## config.mk

```make
export PLATFORM = asap7
export DESIGN_NAME = word_gen_outbuf_flat
export DESIGN_NICKNAME = d
export VERILOG_FILES = /design/src/rtl/word_gen_outbuf_if.sv /design/src/rtl/word_gen_outbuf.sv /design/src/flat_wrapper.sv
export SDC_FILE = /design/constraint.sdc
export NUM_CORES = 1
export LEC_CHECK = 0
export BUFFER_PORTS_ARGS = -buffer_cell BUFx2_ASAP7_75t_R
export CAP_MARGIN = 20
export CORE_MARGIN = 1.2
export CORE_UTILIZATION = 59
export CORNER = BC
export DETAILED_ROUTE_END_ITERATION = 8
export PLACE_DENSITY = 0.81
export REMOVE_ABC_BUFFERS = 1
export SYNTH_ARGS = -nofsm -noshare
export SYNTH_HDL_FRONTEND = slang
export SYNTH_SLANG_ARGS = --single-unit
```

## constraint.sdc

```tcl
# times in ps, capacitances in fF
create_clock -name CLK -period 310 [get_ports CLK]
set_clock_uncertainty 10 [all_clocks]
set_input_delay 31 -clock CLK [delete_from_list [all_inputs] [get_ports CLK]]
set_output_delay 31 -clock CLK [all_outputs]
set_load 5 [all_outputs]
```

## src/rtl/word_gen_outbuf_if.sv

```systemverilog
// Handshake bundle between the word generator, this output buffer, the distributor
// and the packet report consumer.
interface word_gen_outbuf_if #(
  parameter int unsigned CHAR_BITS    = 7,
  parameter int unsigned WORD_MAX_LEN = 8
);
  localparam int unsigned W = CHAR_BITS * WORD_MAX_LEN;

  logic [W-1:0] gen_dout;
  logic [15:0]  gen_pkt_id;
  logic [15:0]  gen_word_id;
  logic [31:0]  gen_id;
  logic         gen_end;
  logic         gen_empty;
  logic         gen_rd_en;

  logic [W-1:0] out_word;
  logic [15:0]  out_pkt_id;
  logic [15:0]  out_word_id;
  logic [31:0]  out_gen_id;
  logic         out_valid;
  logic         out_ready;

  logic         rpt_valid;
  logic [15:0]  rpt_pkt_id;
  logic [31:0]  rpt_num_cand;
  logic         rpt_ready;

  // Environment side: generator, distributor and report consumer.
  modport master (
    output gen_dout, gen_pkt_id, gen_word_id, gen_id, gen_end, gen_empty,
    input  gen_rd_en,
    input  out_word, out_pkt_id, out_word_id, out_gen_id, out_valid,
    output out_ready,
    input  rpt_valid, rpt_pkt_id, rpt_num_cand,
    output rpt_ready
  );

  // Output buffer side.
  modport slave (
    input  gen_dout, gen_pkt_id, gen_word_id, gen_id, gen_end, gen_empty,
    output gen_rd_en,
    output out_word, out_pkt_id, out_word_id, out_gen_id, out_valid,
    input  out_ready,
    output rpt_valid, rpt_pkt_id, rpt_num_cand,
    input  rpt_ready
  );
endinterface

```

## src/rtl/word_gen_outbuf.sv

```systemverilog
// Word generator output stage: FIFO between generator and distributor, plus per-packet
// candidate counting with a one-deep report holding register.
module word_gen_outbuf #(
  parameter int unsigned CHAR_BITS    = 7,
  parameter int unsigned WORD_MAX_LEN = 8,
  parameter int unsigned DEPTH        = 4
) (
  input logic              CLK,
  input logic              rst_n,
  word_gen_outbuf_if.slave bus
);
  localparam int unsigned W  = CHAR_BITS * WORD_MAX_LEN;
  localparam int unsigned AW = (DEPTH > 1) ? $clog2(DEPTH) : 1;
  localparam logic [AW:0] FullCnt = (AW + 1)'(DEPTH);

  typedef enum logic {RptIdle, RptHold} rpt_state_e;

  logic [W-1:0]     mem_word    [DEPTH];
  logic [15:0]      mem_pkt_id  [DEPTH];
  logic [15:0]      mem_word_id [DEPTH];
  logic [31:0]      mem_gen_id  [DEPTH];
  logic [DEPTH-1:0] mem_end;

  logic [AW-1:0] wr_ptr, rd_ptr;
  logic [AW:0]   fifo_cnt;
  logic [31:0]   cand_cnt, cand_inc;

  rpt_state_e rpt_state;
  logic        rpt_valid_r;
  logic [15:0] rpt_pkt_id_r;
  logic [31:0] rpt_num_r;

  logic wr_en, accept, end_accept, stall, head_end, out_valid_c;

  assign wr_en         = rst_n & ~bus.gen_empty & (fifo_cnt != FullCnt);
  assign bus.gen_rd_en = wr_en;

  assign head_end    = mem_end[rd_ptr];
  // Hold an end-of-packet word back until the previous report has been taken.
  assign stall       = head_end & rpt_valid_r & ~bus.rpt_ready;
  assign out_valid_c = (fifo_cnt != '0) & ~stall;
  assign accept      = out_valid_c & bus.out_ready;
  assign end_accept  = accept & head_end;
  assign cand_inc    = (cand_cnt == '1) ? cand_cnt : cand_cnt + 32'd1;

  assign bus.out_valid   = out_valid_c;
  assign bus.out_word    = mem_word[rd_ptr];
  assign bus.out_pkt_id  = mem_pkt_id[rd_ptr];
  assign bus.out_word_id = mem_word_id[rd_ptr];
  assign bus.out_gen_id  = mem_gen_id[rd_ptr];

  assign bus.rpt_valid    = rpt_valid_r;
  assign bus.rpt_pkt_id   = rpt_pkt_id_r;
  assign bus.rpt_num_cand = rpt_num_r;

  always_ff @(posedge CLK) begin
    if (wr_en) begin
      mem_word[wr_ptr]    <= bus.gen_dout;
      mem_pkt_id[wr_ptr]  <= bus.gen_pkt_id;
      mem_word_id[wr_ptr] <= bus.gen_word_id;
      mem_gen_id[wr_ptr]  <= bus.gen_id;
      mem_end[wr_ptr]     <= bus.gen_end;
    end
  end

  always_ff @(posedge CLK) begin
    if (!rst_n) begin
      wr_ptr   <= '0;
      rd_ptr   <= '0;
      fifo_cnt <= '0;
      cand_cnt <= '0;
    end else begin
      if (wr_en) wr_ptr <= wr_ptr + 1'b1;
      if (accept) rd_ptr <= rd_ptr + 1'b1;
      case ({wr_en, accept})
        2'b10:   fifo_cnt <= fifo_cnt + 1'b1;
        2'b01:   fifo_cnt <= fifo_cnt - 1'b1;
        default: fifo_cnt <= fifo_cnt;
      endcase
      if (accept) cand_cnt <= head_end ? '0 : cand_inc;
    end
  end

  always_ff @(posedge CLK) begin
    if (!rst_n) begin
      rpt_state    <= RptIdle;
      rpt_valid_r  <= 1'b0;
      rpt_pkt_id_r <= '0;
      rpt_num_r    <= '0;
    end else begin
      case (rpt_state)
        RptIdle: begin
          if (end_accept) begin
            rpt_state    <= RptHold;
            rpt_valid_r  <= 1'b1;
            rpt_pkt_id_r <= mem_pkt_id[rd_ptr];
            rpt_num_r    <= cand_inc;
          end
        end
        RptHold: begin
          // An end accept here implies rpt_ready, so the old report is consumed.
          if (end_accept) begin
            rpt_pkt_id_r <= mem_pkt_id[rd_ptr];
            rpt_num_r    <= cand_inc;
          end else if (bus.rpt_ready) begin
            rpt_state   <= RptIdle;
            rpt_valid_r <= 1'b0;
          end
        end
      endcase
    end
  end
endmodule

```

## src/flat_wrapper.sv

```systemverilog
// flat-port wrapper written by rule: the top's interface ports become plain ports
module word_gen_outbuf_flat 
#(
  parameter int unsigned CHAR_BITS    = 7,
  parameter int unsigned WORD_MAX_LEN = 8,
  parameter int unsigned DEPTH        = 4
)
  (CLK, rst_n, bus_gen_dout, bus_gen_pkt_id, bus_gen_word_id, bus_gen_id, bus_gen_end, bus_gen_empty, bus_gen_rd_en, bus_out_word, bus_out_pkt_id, bus_out_word_id, bus_out_gen_id, bus_out_valid, bus_out_ready, bus_rpt_valid, bus_rpt_pkt_id, bus_rpt_num_cand, bus_rpt_ready);
  word_gen_outbuf_if #(.CHAR_BITS(CHAR_BITS), .WORD_MAX_LEN(WORD_MAX_LEN)) bus_i ();
  input logic CLK;
  input logic rst_n;
  input wire logic [$bits(bus_i.gen_dout)-1:0] bus_gen_dout;
  input wire logic [$bits(bus_i.gen_pkt_id)-1:0] bus_gen_pkt_id;
  input wire logic [$bits(bus_i.gen_word_id)-1:0] bus_gen_word_id;
  input wire logic [$bits(bus_i.gen_id)-1:0] bus_gen_id;
  input wire logic [$bits(bus_i.gen_end)-1:0] bus_gen_end;
  input wire logic [$bits(bus_i.gen_empty)-1:0] bus_gen_empty;
  output wire logic [$bits(bus_i.gen_rd_en)-1:0] bus_gen_rd_en;
  output wire logic [$bits(bus_i.out_word)-1:0] bus_out_word;
  output wire logic [$bits(bus_i.out_pkt_id)-1:0] bus_out_pkt_id;
  output wire logic [$bits(bus_i.out_word_id)-1:0] bus_out_word_id;
  output wire logic [$bits(bus_i.out_gen_id)-1:0] bus_out_gen_id;
  output wire logic [$bits(bus_i.out_valid)-1:0] bus_out_valid;
  input wire logic [$bits(bus_i.out_ready)-1:0] bus_out_ready;
  output wire logic [$bits(bus_i.rpt_valid)-1:0] bus_rpt_valid;
  output wire logic [$bits(bus_i.rpt_pkt_id)-1:0] bus_rpt_pkt_id;
  output wire logic [$bits(bus_i.rpt_num_cand)-1:0] bus_rpt_num_cand;
  input wire logic [$bits(bus_i.rpt_ready)-1:0] bus_rpt_ready;
  assign bus_i.gen_dout = bus_gen_dout;
  assign bus_i.gen_pkt_id = bus_gen_pkt_id;
  assign bus_i.gen_word_id = bus_gen_word_id;
  assign bus_i.gen_id = bus_gen_id;
  assign bus_i.gen_end = bus_gen_end;
  assign bus_i.gen_empty = bus_gen_empty;
  assign bus_gen_rd_en = bus_i.gen_rd_en;
  assign bus_out_word = bus_i.out_word;
  assign bus_out_pkt_id = bus_i.out_pkt_id;
  assign bus_out_word_id = bus_i.out_word_id;
  assign bus_out_gen_id = bus_i.out_gen_id;
  assign bus_out_valid = bus_i.out_valid;
  assign bus_i.out_ready = bus_out_ready;
  assign bus_rpt_valid = bus_i.rpt_valid;
  assign bus_rpt_pkt_id = bus_i.rpt_pkt_id;
  assign bus_rpt_num_cand = bus_i.rpt_num_cand;
  assign bus_i.rpt_ready = bus_rpt_ready;
  word_gen_outbuf #(.CHAR_BITS(CHAR_BITS), .WORD_MAX_LEN(WORD_MAX_LEN), .DEPTH(DEPTH)) u_core (.CLK(CLK), .rst_n(rst_n), .bus(bus_i));
endmodule
```

==> results of run 1 <==
-- state kept, by name (all words and copies together), names as in the netlist, named ones only --
signal	count
u_core.mem_word_id	64
u_core.mem_pkt_id	64
u_core.bus.rpt_valid	1
u_core.bus.rpt_pkt_id	16
u_core.rd_ptr	2
u_core.mem_gen_id	128
u_core.cand_cnt	32
u_core.bus.rpt_num_cand	32
u_core.rpt_state	1
u_core.wr_ptr	2
u_core.fifo_cnt	3
u_core.mem_end	4
u_core.mem_word	224
-- layout make-up --
class / instances / area [sq um]
inverter: 322 / 14.1
timing repair buffer: 1008 / 83.2
clock buffer: 47 / 12.8
multi-input combinational: 1878 / 175
clock inverter: 6 / 1.33
fill: 2534 / 163
tap: 184 / 5.37
sequential: 575 / 168
-- tightest hold or removal path: cells and delay by family --
| kind | cells | cell delay (ps) |
|---|---|---|
| buf+inv | 5 | 62 |
| compound gates | 1 | 15 |
-- stage by stage --
step           instances  power [mW]  utilization [%]  instance area, sq um
6_report            4020        11.3             73.8                   460
5_1_grt             4020        11.5             73.8                   460
4_1_cts             3993        11.0             72.7                   452
3_5_place_dp        3321        8.56             63.0                   392
3_3_place_gp        3321        8.51             63.0                   392
2_1_floorplan       2775        8.42                -                   356
-- power by group through the flow --
| stage | logic, mW | clock network (mW) | registers (mW) |
|---|---|---|---|
| after global routing | 4.55 | 2.27 | 4.71 |
| final | 4.40 | 2.20 | 4.67 |
| after CTS | 4.17 | 2.19 | 4.65 |
| after detailed placement | 3.81 | 0 | 4.75 |
| after floorplan | 3.60 | 0 | 4.82 |
| after global placement | 3.78 | 0 | 4.73 |
-- Yosys cell counts, types with 2 or more instances --
cell type / number / area (sq um)
AND4x1_ASAP7_75t_R: 2 / 0.204
NAND2x1_ASAP7_75t_R: 140 / 12.2
OA21x2_ASAP7_75t_R: 44 / 4.49
OR5x1_ASAP7_75t_R: 3 / 0.350
NOR2x1_ASAP7_75t_R: 621 / 54.3
OR3x1_ASAP7_75t_R: 14 / 1.22
INVx1_ASAP7_75t_R: 322 / 14.1
XNOR2x2_ASAP7_75t_R: 13 / 2.08
DFFHQNx1_ASAP7_75t_R: 575 / 168
OAI22x1_ASAP7_75t_R: 9 / 1.31
BUFx6f_ASAP7_75t_R: 2 / 0.292
OAI21x1_ASAP7_75t_R: 17 / 1.98
NOR3x1_ASAP7_75t_R: 2 / 0.321
AO32x1_ASAP7_75t_R: 9 / 1.05
OR4x1_ASAP7_75t_R: 13 / 1.33
BUFx3_ASAP7_75t_R: 2 / 0.175
AOI21x1_ASAP7_75t_R: 10 / 1.17
AO21x1_ASAP7_75t_R: 756 / 66.1
AO221x1_ASAP7_75t_R: 6 / 0.875
XNOR2x1_ASAP7_75t_R: 5 / 0.875
OR2x2_ASAP7_75t_R: 15 / 1.31
OA211x2_ASAP7_75t_R: 130 / 15.2
BUFx2_ASAP7_75t_R: 217 / 15.8
AO22x1_ASAP7_75t_R: 33 / 4.33
AND2x2_ASAP7_75t_R: 25 / 2.19
AND3x1_ASAP7_75t_R: 6 / 0.525
OR3x2_ASAP7_75t_R: 2 / 0.204
-- repair_timing --
action,CTS,global route
gates cloned,0,21
setup buffers,3,6
endpoints found under the setup margin,105,118
endpoints found under the hold margin,509,0
pin swaps,0,30
gates resized for setup,21,152
hold buffers,616,0
-- cell families (layout without fill, tap and decap cells) --
group	Yosys count	in the layout	synth area share [%]
buffers and inverters	544	1383	8.19
AND/OR/NAND/NOR	843	843	19.9
AO/OA/AOI/OAI	1016	1016	26.0
XOR/XNOR	19	19	0.838
flip-flops	575	575	45.0
-- layer usage --
metal | GRT usage [%] | vias to the layer above
M7 | 0 | -
M6 | 0 | 0
M5 | 2.50 | 2
M4 | 3.08 | 259
M3 | 28.2 | 2006
M2 | 28.5 | 15450
M1 | - | 11378
-- final timing paths --
path                                     from                           to  slack (ps)
hold reg to reg   u_core.bus.rpt_num_cand[20]  u_core.bus.rpt_num_cand[20]          26
hold / removal                 bus_gen_id[22]     u_core.mem_gen_id[1][22]           4
setup reg to reg           u_core.fifo_cnt[1]        u_core.mem_word[1][2]          11
setup / recovery                     register              bus_out_word[1]         -41
==> Flow_metrics.wiki, run 1 <==
{| class="wikitable"
! Metric !! Value
|-
| Standard cell core area || 622 sq um
|-
| Total power per unit cell area || 24500 nW/um^2
|-
| Routed length on M4 || 1.05 mm
|-
| Commonest cells after routing, fill and taps aside || 850 x BUFx2_ASAP7_75t_R, 752 x AO21x1_ASAP7_75t_R, 621 x NOR2x1_ASAP7_75t_R
|-
| Total Negative Setup Slacks || -1737 ps
|-
| RSZ-0062 raised after global routing || true
|-
| M2 Wirelength || 2.96 mm
|-
| Setup slack at placement || 27.8 ps
|-
| Pin count of the biggest net entering global routing || 121
|-
| Cell with the largest stage delay on the worst path || DFFHQNx2_ASAP7_75t_R
|-
| Worst-Margin Slew || 266 ps
|-
| Routability congestion estimate from global placement || 0.579
|-
| Highest routing layer actually used || M6
|-
| TritonCTS clock tree || built
|-
| Leakage component of the power || between 200 and 300 nW
|-
| Count of buffer and inverter cells on the critical path || 2
|-
| Data required time at the worst endpoint || 269 ps
|-
| Max-capacitance violation count || 0
|-
| Max Fanout on Critical Path || 120
|-
| Cell family contributing the most delay on the critical path || buffers and inverters
|-
| Switching share of total power || 33.5%
|-
| Number of flip-flops and latches in the synthesized netlist || 575
|-
| Internal power consumption || 7.49 mW
|-
| Quantity of I/O buffers inserted on ports || slightly below 300
|-
| Final number of max-transition violations || 0
|-
| Primary flip-flop cell chosen by synthesis mapping || DFFHQNx1_ASAP7_75t_R
|-
| Share of cells above drive strength 1 || 34.2%
|-
| Gate count of the mapped netlist || about 3000
|-
| Logic depth of the worst setup path including buffers || 3
|-
| Time the worst path needs with I/O delays and setup || 351 ps
|-
| Hold Crit Depth || 6
|-
| Smallest hold slack || 4.12 ps
|-
| Share of total power in sequential cells || 41.5%
|-
| Worst vdd rail ir drop || slightly above 0.01 V
|-
| Ports || slightly below 300
|-
| Number of global-route vias before repair || between 20000 and 30000
|-
| Violation count after the first detailed-route iteration || 657
|-
| Combinational share of power || 39.0%
|-
| Clock H-tree levels || 1
|-
| Combined area of all synthesized cells || 372 sq um
|-
| Stage delay of the slowest cell on the critical path || 50 ps
|-
| DR pass1 iterations || 4
|-
| Final period util || 113%
|-
| Highest achievable clock rate || around 2800 MHz
|-
| M3 wire length || 4.42 mm
|-
| Die area || 757 sq um
|-
| Area overhead of the layout relative to synthesis || 23.4%
|-
| Chip width || 27.5 um
|-
| Count of endpoints failing setup in the final report || 89
|-
| Total number of nets in the final design || 3940
|-
| Starting utilization of the core area || 59.8%
|-
| Vias per inst || 7.24
|-
| Count of different cell masters after synthesis || 31
|-
| Half-perimeter wire length after placement || 4.97 mm
|-
| Average cell area after synthesis || 0.124 sq um
|-
| Remaining Overflow, GRT || 0
|-
| Yosys warning total || 1
|-
| Root buffer selected by CTS || BUFx8_ASAP7_75t_R
|-
| Fraction of registers with async set or reset after synthesis || 0%
|-
| Global Route Usage Sum || about an eighth
|-
| Element type at the critical path end || primary output
|-
| WL/cell || 2.16 um
|-
| Proportion of power drawn by the clock network || 19.5%
|-
| Clock-pin slew on the worst setup and hold paths || roughly 20 ps
|-
| Kind of start point of the critical path || register
|-
| Insertion delay to the later sink of the worst-skew pair || 79 ps
|-
| Category of the critical setup timing path || reg2out
|-
| Final Hold Viols || 0
|-
| Vertical extent of the die || roughly 28 um
|-
| Total detailed-routing wirelength || 8.69 mm
|-
| Final antenna diode count || 0
|-
| Sequential share of the synthesized area || 45.0%
|-
| Cell breakdown of the critical path || BUFx10 > AO21x1 > BUFx3
|-
| Violations in the final reports || negative setup slack
|-
| Total DRC errors in the routed layout || 0
|-
| Cells on worst reg2reg path || 7
|-
| Number of buffers on the longest clock path || 3
|-
| Total number of vias || 29095
|-
| Number of buffers created by CTS || 29
|-
| Row cnt || 92
|-
| Hold Crit Class || in2reg
|-
| Wire length of the first global-routing pass || 13.3 mm
|-
| Most common cell after layout, fill and taps aside || BUFx2_ASAP7_75t_R
|-
| Outcome || finished with violations
|-
| Worst slew slack as a fraction of its limit || ~17%
|-
| Arrival time reported for the critical path endpoint || 310 ps
|-
| Final ANT Viol Nets || 0
|-
| Final critical-path setup slack || -41.0 ps
|-
| Power spent charging and discharging nets || ~3.8 mW
|-
| CTS sink cnt || 575
|}
Note: power is estimated with default switching activity, not from simulation.
==> inputs of run 2 (changes only) <==
--- a/config.mk
+++ b/config.mk
@@ -8,10 +8,9 @@
 export BUFFER_PORTS_ARGS = -buffer_cell BUFx2_ASAP7_75t_R
 export CAP_MARGIN = 20
 export CORE_MARGIN = 1.2
-export CORE_UTILIZATION = 59
+export CORE_UTILIZATION = 40
 export CORNER = BC
 export DETAILED_ROUTE_END_ITERATION = 8
-export PLACE_DENSITY = 0.81
 export REMOVE_ABC_BUFFERS = 1
 export SYNTH_ARGS = -nofsm -noshare
 export SYNTH_HDL_FRONTEND = slang
==> Flow_metrics.wiki, run 2 (synthesis gave the netlist of run 1 again) <==
{| class="wikitable"
! Metric !! Value
|-
| Vias per inst || 6.82
|-
| Number of buffers created by CTS || 31
|-
| Highest achievable clock rate || 3120 MHz
|-
| Area overhead of the layout relative to synthesis || 28.6%
|-
| Routability congestion estimate from global placement || 0.555
|-
| Root buffer selected by CTS || BUFx8_ASAP7_75t_R
|-
| Violation count after the first detailed-route iteration || around 630
|-
| Final period util || 104%
|-
| Total number of nets in the final design || ~4000
|-
| Final ANT Viol Nets || 0
|-
| Total detailed-routing wirelength || approximately 9 mm
|-
| Vertical extent of the die || 32.9 um
|-
| Post-route total power || about 11 mW
|-
| CTS sink cnt || 575
|-
| Critical hold path startpoint || bus_gen_dout[48]
|-
| Wire length of the first global-routing pass || 14.2 mm
|-
| Crit Reg-Reg Startpoint || u_core.fifo_cnt[0]
|-
| Category of the critical setup timing path || reg2out
|-
| Count of endpoints failing setup in the final report || ~100
|-
| Max-capacitance violation count || 0
|-
| TritonCTS clock tree || built
|-
| Final critical-path setup slack || -10.9 ps
|-
| Clock-pin slew on the worst setup and hold paths || roughly 20 ps
|-
| Count of filler cells inserted in the layout || between 4000 and 5000
|-
| Total number of vias || 29061
|-
| Remaining Overflow, GRT || 0
|-
| Largest registers || u_core.mem_word: 224 flops, u_core.mem_gen_id: 128 flops
|-
| Routed length on M4 || 812 um
|-
| DR pass1 iterations || 4
|-
| M2 Wirelength || 3.62 mm
|-
| Area used by sequential logic in the layout || 168 sq um
|-
| WL/cell || between 2 and 2.5 um
|-
| Most common cell after layout, fill and taps aside || BUFx2_ASAP7_75t_R
|-
| Standard cell core area || 921 sq um
|-
| Max Fanout on Critical Path || 9
|-
| Chip width || roughly 33 um
|-
| Half-perimeter wire length after placement || 5.43 mm
|-
| Final antenna diode count || 0
|-
| Commonest cells after routing, fill and taps aside || 914 x BUFx2_ASAP7_75t_R, 749 x AO21x1_ASAP7_75t_R, 621 x NOR2x1_ASAP7_75t_R
|-
| Time the worst path needs with I/O delays and setup || 321 ps
|-
| Worst vdd rail ir drop || 0.00810 V
|-
| Total power per unit cell area || 23800 nW/um^2
|-
| Clock H-tree levels || 1
|-
| Worst-Margin Slew || approximately 150 ps
|-
| Starting utilization of the core area || about two fifths
|-
| Share of cells above drive strength 1 || a little over a third
|-
| Final number of max-transition violations || 0
|-
| Total DRC errors in the routed layout || 0
|-
| Violations in the final reports || negative setup slack
|-
| Data required time at the worst endpoint || about 270 ps
|-
| Outcome || finished with violations
|-
| Pin count of the biggest net entering global routing || 121
|-
| Max FFs per register || 224
|-
| Element type at the critical path end || primary output
|-
| Global Route Usage Sum || 9.81%
|-
| RSZ-0062 raised after global routing || true
|-
| Register ranked first by flip-flop count || u_core.mem_word
|-
| Total Negative Setup Slacks || -494 ps
|-
| Leakage component of the power || 315 nW
|-
| Number of buffers on the longest clock path || 3
|-
| Arrival time reported for the critical path endpoint || 280 ps
|-
| Quantity of I/O buffers inserted on ports || 296
|-
| Row cnt || 112
|-
| Number of global-route vias before repair || between 20000 and 30000
|-
| M3 wire length || between 4 and 5 mm
|-
| Cell area after placement || around 400 sq um
|-
| Area of the multi-input gates || 175 sq um
|-
| Hold Crit Class || in2reg
|-
| Area of all placed cells without fillers || 479 sq um
|-
| Die area || 1080 sq um
|-
| Final Hold Viols || 0
|-
| Worst slew slack as a fraction of its limit || 54.0%
|-
| Ports || 297
|-
| Insertion delay to the later sink of the worst-skew pair || 84 ps
|-
| Kind of start point of the critical path || register
|-
| Core occupancy in the finished layout || 52.0%
|}
## run 2: cell count changes in the layout (fill, tap and decap cells not counted), sizes merged
| cell | before | now |
|---|---|---|
| BUF | 1055 | 1195 |
| INV | 325 | 328 |
| CKINVDC | 3 | 6 |
## run 2: metrics by stage
step | cells | hold slack [ps] | setup slack, ps
after global placement | 3434 | 25.5 | 31.0
after floorplan | 2775 | 20.5 | -1007
after global routing | 4263 | 0.314 | -22.5
after detailed placement | 3434 | 25.6 | 27.4
after CTS | 4240 | -25.7 | -12.2
final | 4263 | 4.66 | -10.9
## run 2: per-layer routing
metal | track usage (%) | vias up
M7 | 0 | -
M6 | 0 | 0
M5 | 1.50 | 2
M4 | 2.21 | 230
M3 | 20.8 | 1430
M2 | 22.9 | 15730
M1 | - | 11669
## run 2: final cells by class
type	count	share of cell area, %
sequential	575	35.0
inverter	322	2.95
multi-input combinational	1878	36.6
tap	281	1.71
timing repair buffer	1151	20.7
clock inverter	12	0.572
clock buffer	44	2.46
## run 2: worst paths after layout
kind,endpoint,cells past startpoint,slack (ps)
worst max-delay path,bus_out_gen_id[9],7,-11
worst max register to register,u_core.mem_word[1][10],7,15
worst min-delay path,u_core.mem_word[0][48],6,5
worst min register to register,u_core.bus.rpt_num_cand[15],1,26
## run 2: critical path: stages (launching register included)
cell	delay (ps)
DFFHQNx3_ASAP7_75t_R	58
BUFx12f_ASAP7_75t_R	19
BUFx12f_ASAP7_75t_R	18
BUFx12f_ASAP7_75t_R	17
NAND2x2_ASAP7_75t_R	5
OA211x2_ASAP7_75t_R	25
AO21x1_ASAP7_75t_R	18
BUFx3_ASAP7_75t_R	19
## run 2: power breakdown
part / leakage, nW / internal (mW) / switching [mW]
sequential: 85.8 / 4.06 / 0.593
combinational: 216 / 2.38 / 2.15
clock: 13.1 / 1.13 / 1.07
## run 2: repair_timing
item,in CTS,in global routing
setup buffers,16,7
resized for setup,195,44
endpoints found under the setup margin,120,120
hold buffers,707,11
cloned,27,7
pin swaps,13,21
hold endpoints to repair,521,41
==> inputs of run 3 (changes only) <==
--- a/config.mk
+++ b/config.mk
@@ -11,6 +11,7 @@
 export CORE_UTILIZATION = 40
 export CORNER = BC
 export DETAILED_ROUTE_END_ITERATION = 8
+export GPL_TIMING_DRIVEN = 0
 export REMOVE_ABC_BUFFERS = 1
 export SYNTH_ARGS = -nofsm -noshare
 export SYNTH_HDL_FRONTEND = slang
==> Flow_metrics.wiki, run 3 (synthesis gave the netlist of run 1 again) <==
{| class="wikitable"
! Metric !! Value
|-
| Max Fanout on Critical Path || 7
|-
| Total DRC errors in the routed layout || 0
|-
| Largest registers || u_core.mem_word: 224 flops, u_core.mem_gen_id: 128 flops
|-
| TritonCTS clock tree || built
|-
| Capture point of the worst path || bus_out_gen_id[6]
|-
| Cell with the largest stage delay on the worst path || DFFHQNx3_ASAP7_75t_R
|-
| CTS sink cnt || 575
|-
| WL/cell || 2.37 um
|-
| DR pass1 iterations || 5
|-
| Worst-Margin Slew || 283 ps
|-
| Clock H-tree levels || 1
|-
| Kind of start point of the critical path || register
|-
| Final period util || 109%
|-
| Count of buffer and inverter cells on the critical path || 6
|-
| Element type at the critical path end || primary output
|-
| RSZ-0062 raised after global routing || true
|-
| Vertical extent of the die || 32.9 um
|-
| Routability congestion estimate from global placement || ~0.54
|-
| Leakage component of the power || 342 nW
|-
| Ports || between 200 and 300
|-
| Half-perimeter wire length after placement || 5.11 mm
|-
| Insertion delay to the later sink of the worst-skew pair || just over 80 ps
|-
| Vias per inst || 7.03
|-
| Setup slack at placement || -73.3 ps
|-
| Final number of max-transition violations || 0
|-
| Remaining Overflow, GRT || 0
|-
| Total number of nets in the final design || 4110
|-
| Stage delay of the slowest cell on the critical path || 52 ps
|-
| Worst slew slack as a fraction of its limit || 11.4%
|-
| Row cnt || 112
|-
| Violations in the final reports || negative setup slack
|-
| Time the worst path needs with I/O delays and setup || 337 ps
|-
| Worst vdd rail ir drop || between 0.007 and 0.008 V
|-
| Clock-pin slew on the worst setup and hold paths || 17 ps
|-
| Starting utilization of the core area || 40.4%
|-
| Number of buffers created by CTS || 30
|-
| Logic depth of the worst setup path including buffers || 9
|-
| Final ANT Viol Nets || 0
|-
| Post-route total power || 11.6 mW
|-
| Outcome || finished with violations
|-
| Total power per unit cell area || approximately 24000 nW/um^2
|-
| Pin count of the biggest net entering global routing || 124
|-
| Standard cell core area || a little over 900 sq um
|-
| Number of global-route vias before repair || 28404
|-
| Cell total after placement || ~3400
|-
| Register ranked first by flip-flop count || u_core.mem_word
|-
| Final critical-path setup slack || -26.6 ps
|-
| Hold Crit Class || in2reg
|-
| Number of buffers on the longest clock path || 3
|-
| Violation count after the first detailed-route iteration || 509
|-
| Chip width || about 33 um
|-
| Max-capacitance violation count || 0
|-
| Cells on worst reg2reg path || 10
|-
| Wire length of the first global-routing pass || 14.6 mm
|-
| Most common cell after layout, fill and taps aside || BUFx2_ASAP7_75t_R
|-
| Capture instance of the worst register-to-register path || u_core.mem_gen_id[2][14]
|-
| Area overhead of the layout relative to synthesis || 32.3%
|-
| Setup slack on the worst flop-to-flop path || -18 ps
|-
| Global Route Usage Sum || 10.4%
|-
| Final Hold Viols || 0
|-
| Die area || 1080 sq um
|-
| Cell type with the highest occurrence count on the critical path || BUFx16f_ASAP7_75t_R
|-
| Post-route non-filler standard cell count || 4288
|-
| Crit Reg-Reg Startpoint || u_core.fifo_cnt[1]
|-
| Category of the critical setup timing path || reg2out
|-
| Data required time at the worst endpoint || 269 ps
|-
| Share of cells above drive strength 1 || 37.4%
|-
| Arrival time reported for the critical path endpoint || 296 ps
|-
| Cell family contributing the most delay on the critical path || buffers and inverters
|-
| Quantity of I/O buffers inserted on ports || ~300
|-
| Cell breakdown of the critical path || BUFx16f > BUFx16f > BUFx16f > BUFx12f > BUFx12f > NAND2x1 > OA211x2 > AO21x1 > BUFx3
|-
| Count of endpoints failing setup in the final report || 195
|-
| Total detailed-routing wirelength || around 10 mm
|-
| Root buffer selected by CTS || BUFx8_ASAP7_75t_R
|-
| Smallest hold slack || 4.13 ps
|-
| Highest achievable clock rate || roughly 3000 MHz
|-
| Max FFs per register || 224
|-
| Commonest cells after routing, fill and taps aside || 870 x BUFx2_ASAP7_75t_R, 749 x AO21x1_ASAP7_75t_R, 612 x NOR2x1_ASAP7_75t_R
|-
| Final antenna diode count || 0
|-
| Total number of vias || 30128
|}
==> run 3: cell types whose count changed in the layout (fill, tap and decap cells not counted), moves of 3 or more <==
cell,previous run,this run
BUFx4f_ASAP7_75t_R,14,17
BUFx8_ASAP7_75t_R,3,9
AND3x2_ASAP7_75t_R,0,3
BUFx3_ASAP7_75t_R,143,151
INVx3_ASAP7_75t_R,0,5
NOR2x2_ASAP7_75t_R,0,9
BUFx2_ASAP7_75t_R,914,870
BUFx6f_ASAP7_75t_R,44,27
BUFx12f_ASAP7_75t_R,30,70
NOR2x1_ASAP7_75t_R,621,612
DFFHQNx1_ASAP7_75t_R,573,570
CKINVDCx5p33_ASAP7_75t_R,3,0
BUFx16f_ASAP7_75t_R,35,54
==> run 3: how the worst min path moves through the flow <==
stage / startpoint / endpoint / slack (ps) / cells past startpoint
floorplan: rst_n / u_core.cand_cnt[18] / 20 / 1
global placement: u_core.bus.rpt_num_cand[26] / u_core.bus.rpt_num_cand[26] / 26 / 1
detailed placement: u_core.bus.rpt_num_cand[26] / u_core.bus.rpt_num_cand[26] / 26 / 1
CTS: bus_gen_id[22] / u_core.mem_gen_id[1][22] / 0.01 / 6
global route: bus_gen_dout[10] / u_core.mem_word[2][10] / 0.8 / 6
finish: bus_gen_id[22] / u_core.mem_gen_id[2][22] / 4 / 6
==> run 3: layout make-up <==
class / count / area, sq um
Sequential cell: 575 / 168
Clock buffer: 44 / 12.5
Inverter: 322 / 14.5
Fill cell: 4493 / 428
Timing Repair inverter: 2 / 0.233
Timing Repair Buffer: 1170 / 112
Multi-Input combinational cell: 1883 / 176
Tap cell: 281 / 8.19
Clock inverter: 11 / 1.27
==> run 3: stage by stage <==
step           TNS (ps)  cell area [sq um]  utilization [%]
5_1_grt           -4079                493             53.5
6_report          -2744                493             53.5
3_3_place_gp    -507200                386             41.9
3_5_place_dp     -18046                395             42.9
2_1_floorplan   -363568                356                -
4_1_cts           -2131                483             52.4
==> run 3: power breakdown <==
group | internal [mW] | total, mW | switching (mW)
combinational | 2.51 | 4.74 | 2.23
clock | 1.18 | 2.22 | 1.04
sequential | 4.06 | 4.66 | 0.603
==> run 3: timing repair <==
| item | 4_1_cts | 5_1_grt |
|---|---|---|
| endpoints found under the hold margin | 516 | 21 |
| endpoints found under the setup margin | 320 | 321 |
| gates resized for setup | 300 | 86 |
| cloned | 64 | 24 |
| hold buffers | 681 | 9 |
| pin swaps | 25 | 21 |
| setup buffers | 51 | 31 |
==> run 3: worst reg2reg max path, stage delays in order, from the launching register on <==
cell                  delay (ps)
DFFHQNx1_ASAP7_75t_R          40
NAND2x1_ASAP7_75t_R           15
OA211x2_ASAP7_75t_R           24
BUFx6f_ASAP7_75t_R            15
BUFx3_ASAP7_75t_R             13
AND3x4_ASAP7_75t_R            33
BUFx16f_ASAP7_75t_R           45
BUFx16f_ASAP7_75t_R           17
NOR2x1_ASAP7_75t_R            75
AO21x1_ASAP7_75t_R            20
BUFx2_ASAP7_75t_R             14
==> run 3: per-layer routing <==
| layer | track usage [%] | wire (um) |
|---|---|---|
| M2 | 23.3 | 3800 |
| M7 | 0 | 0 |
| M6 | 0 | 3 |
| M5 | 1.33 | 215 |
| M3 | 22.8 | 5130 |
| M4 | 2.54 | 1000 |
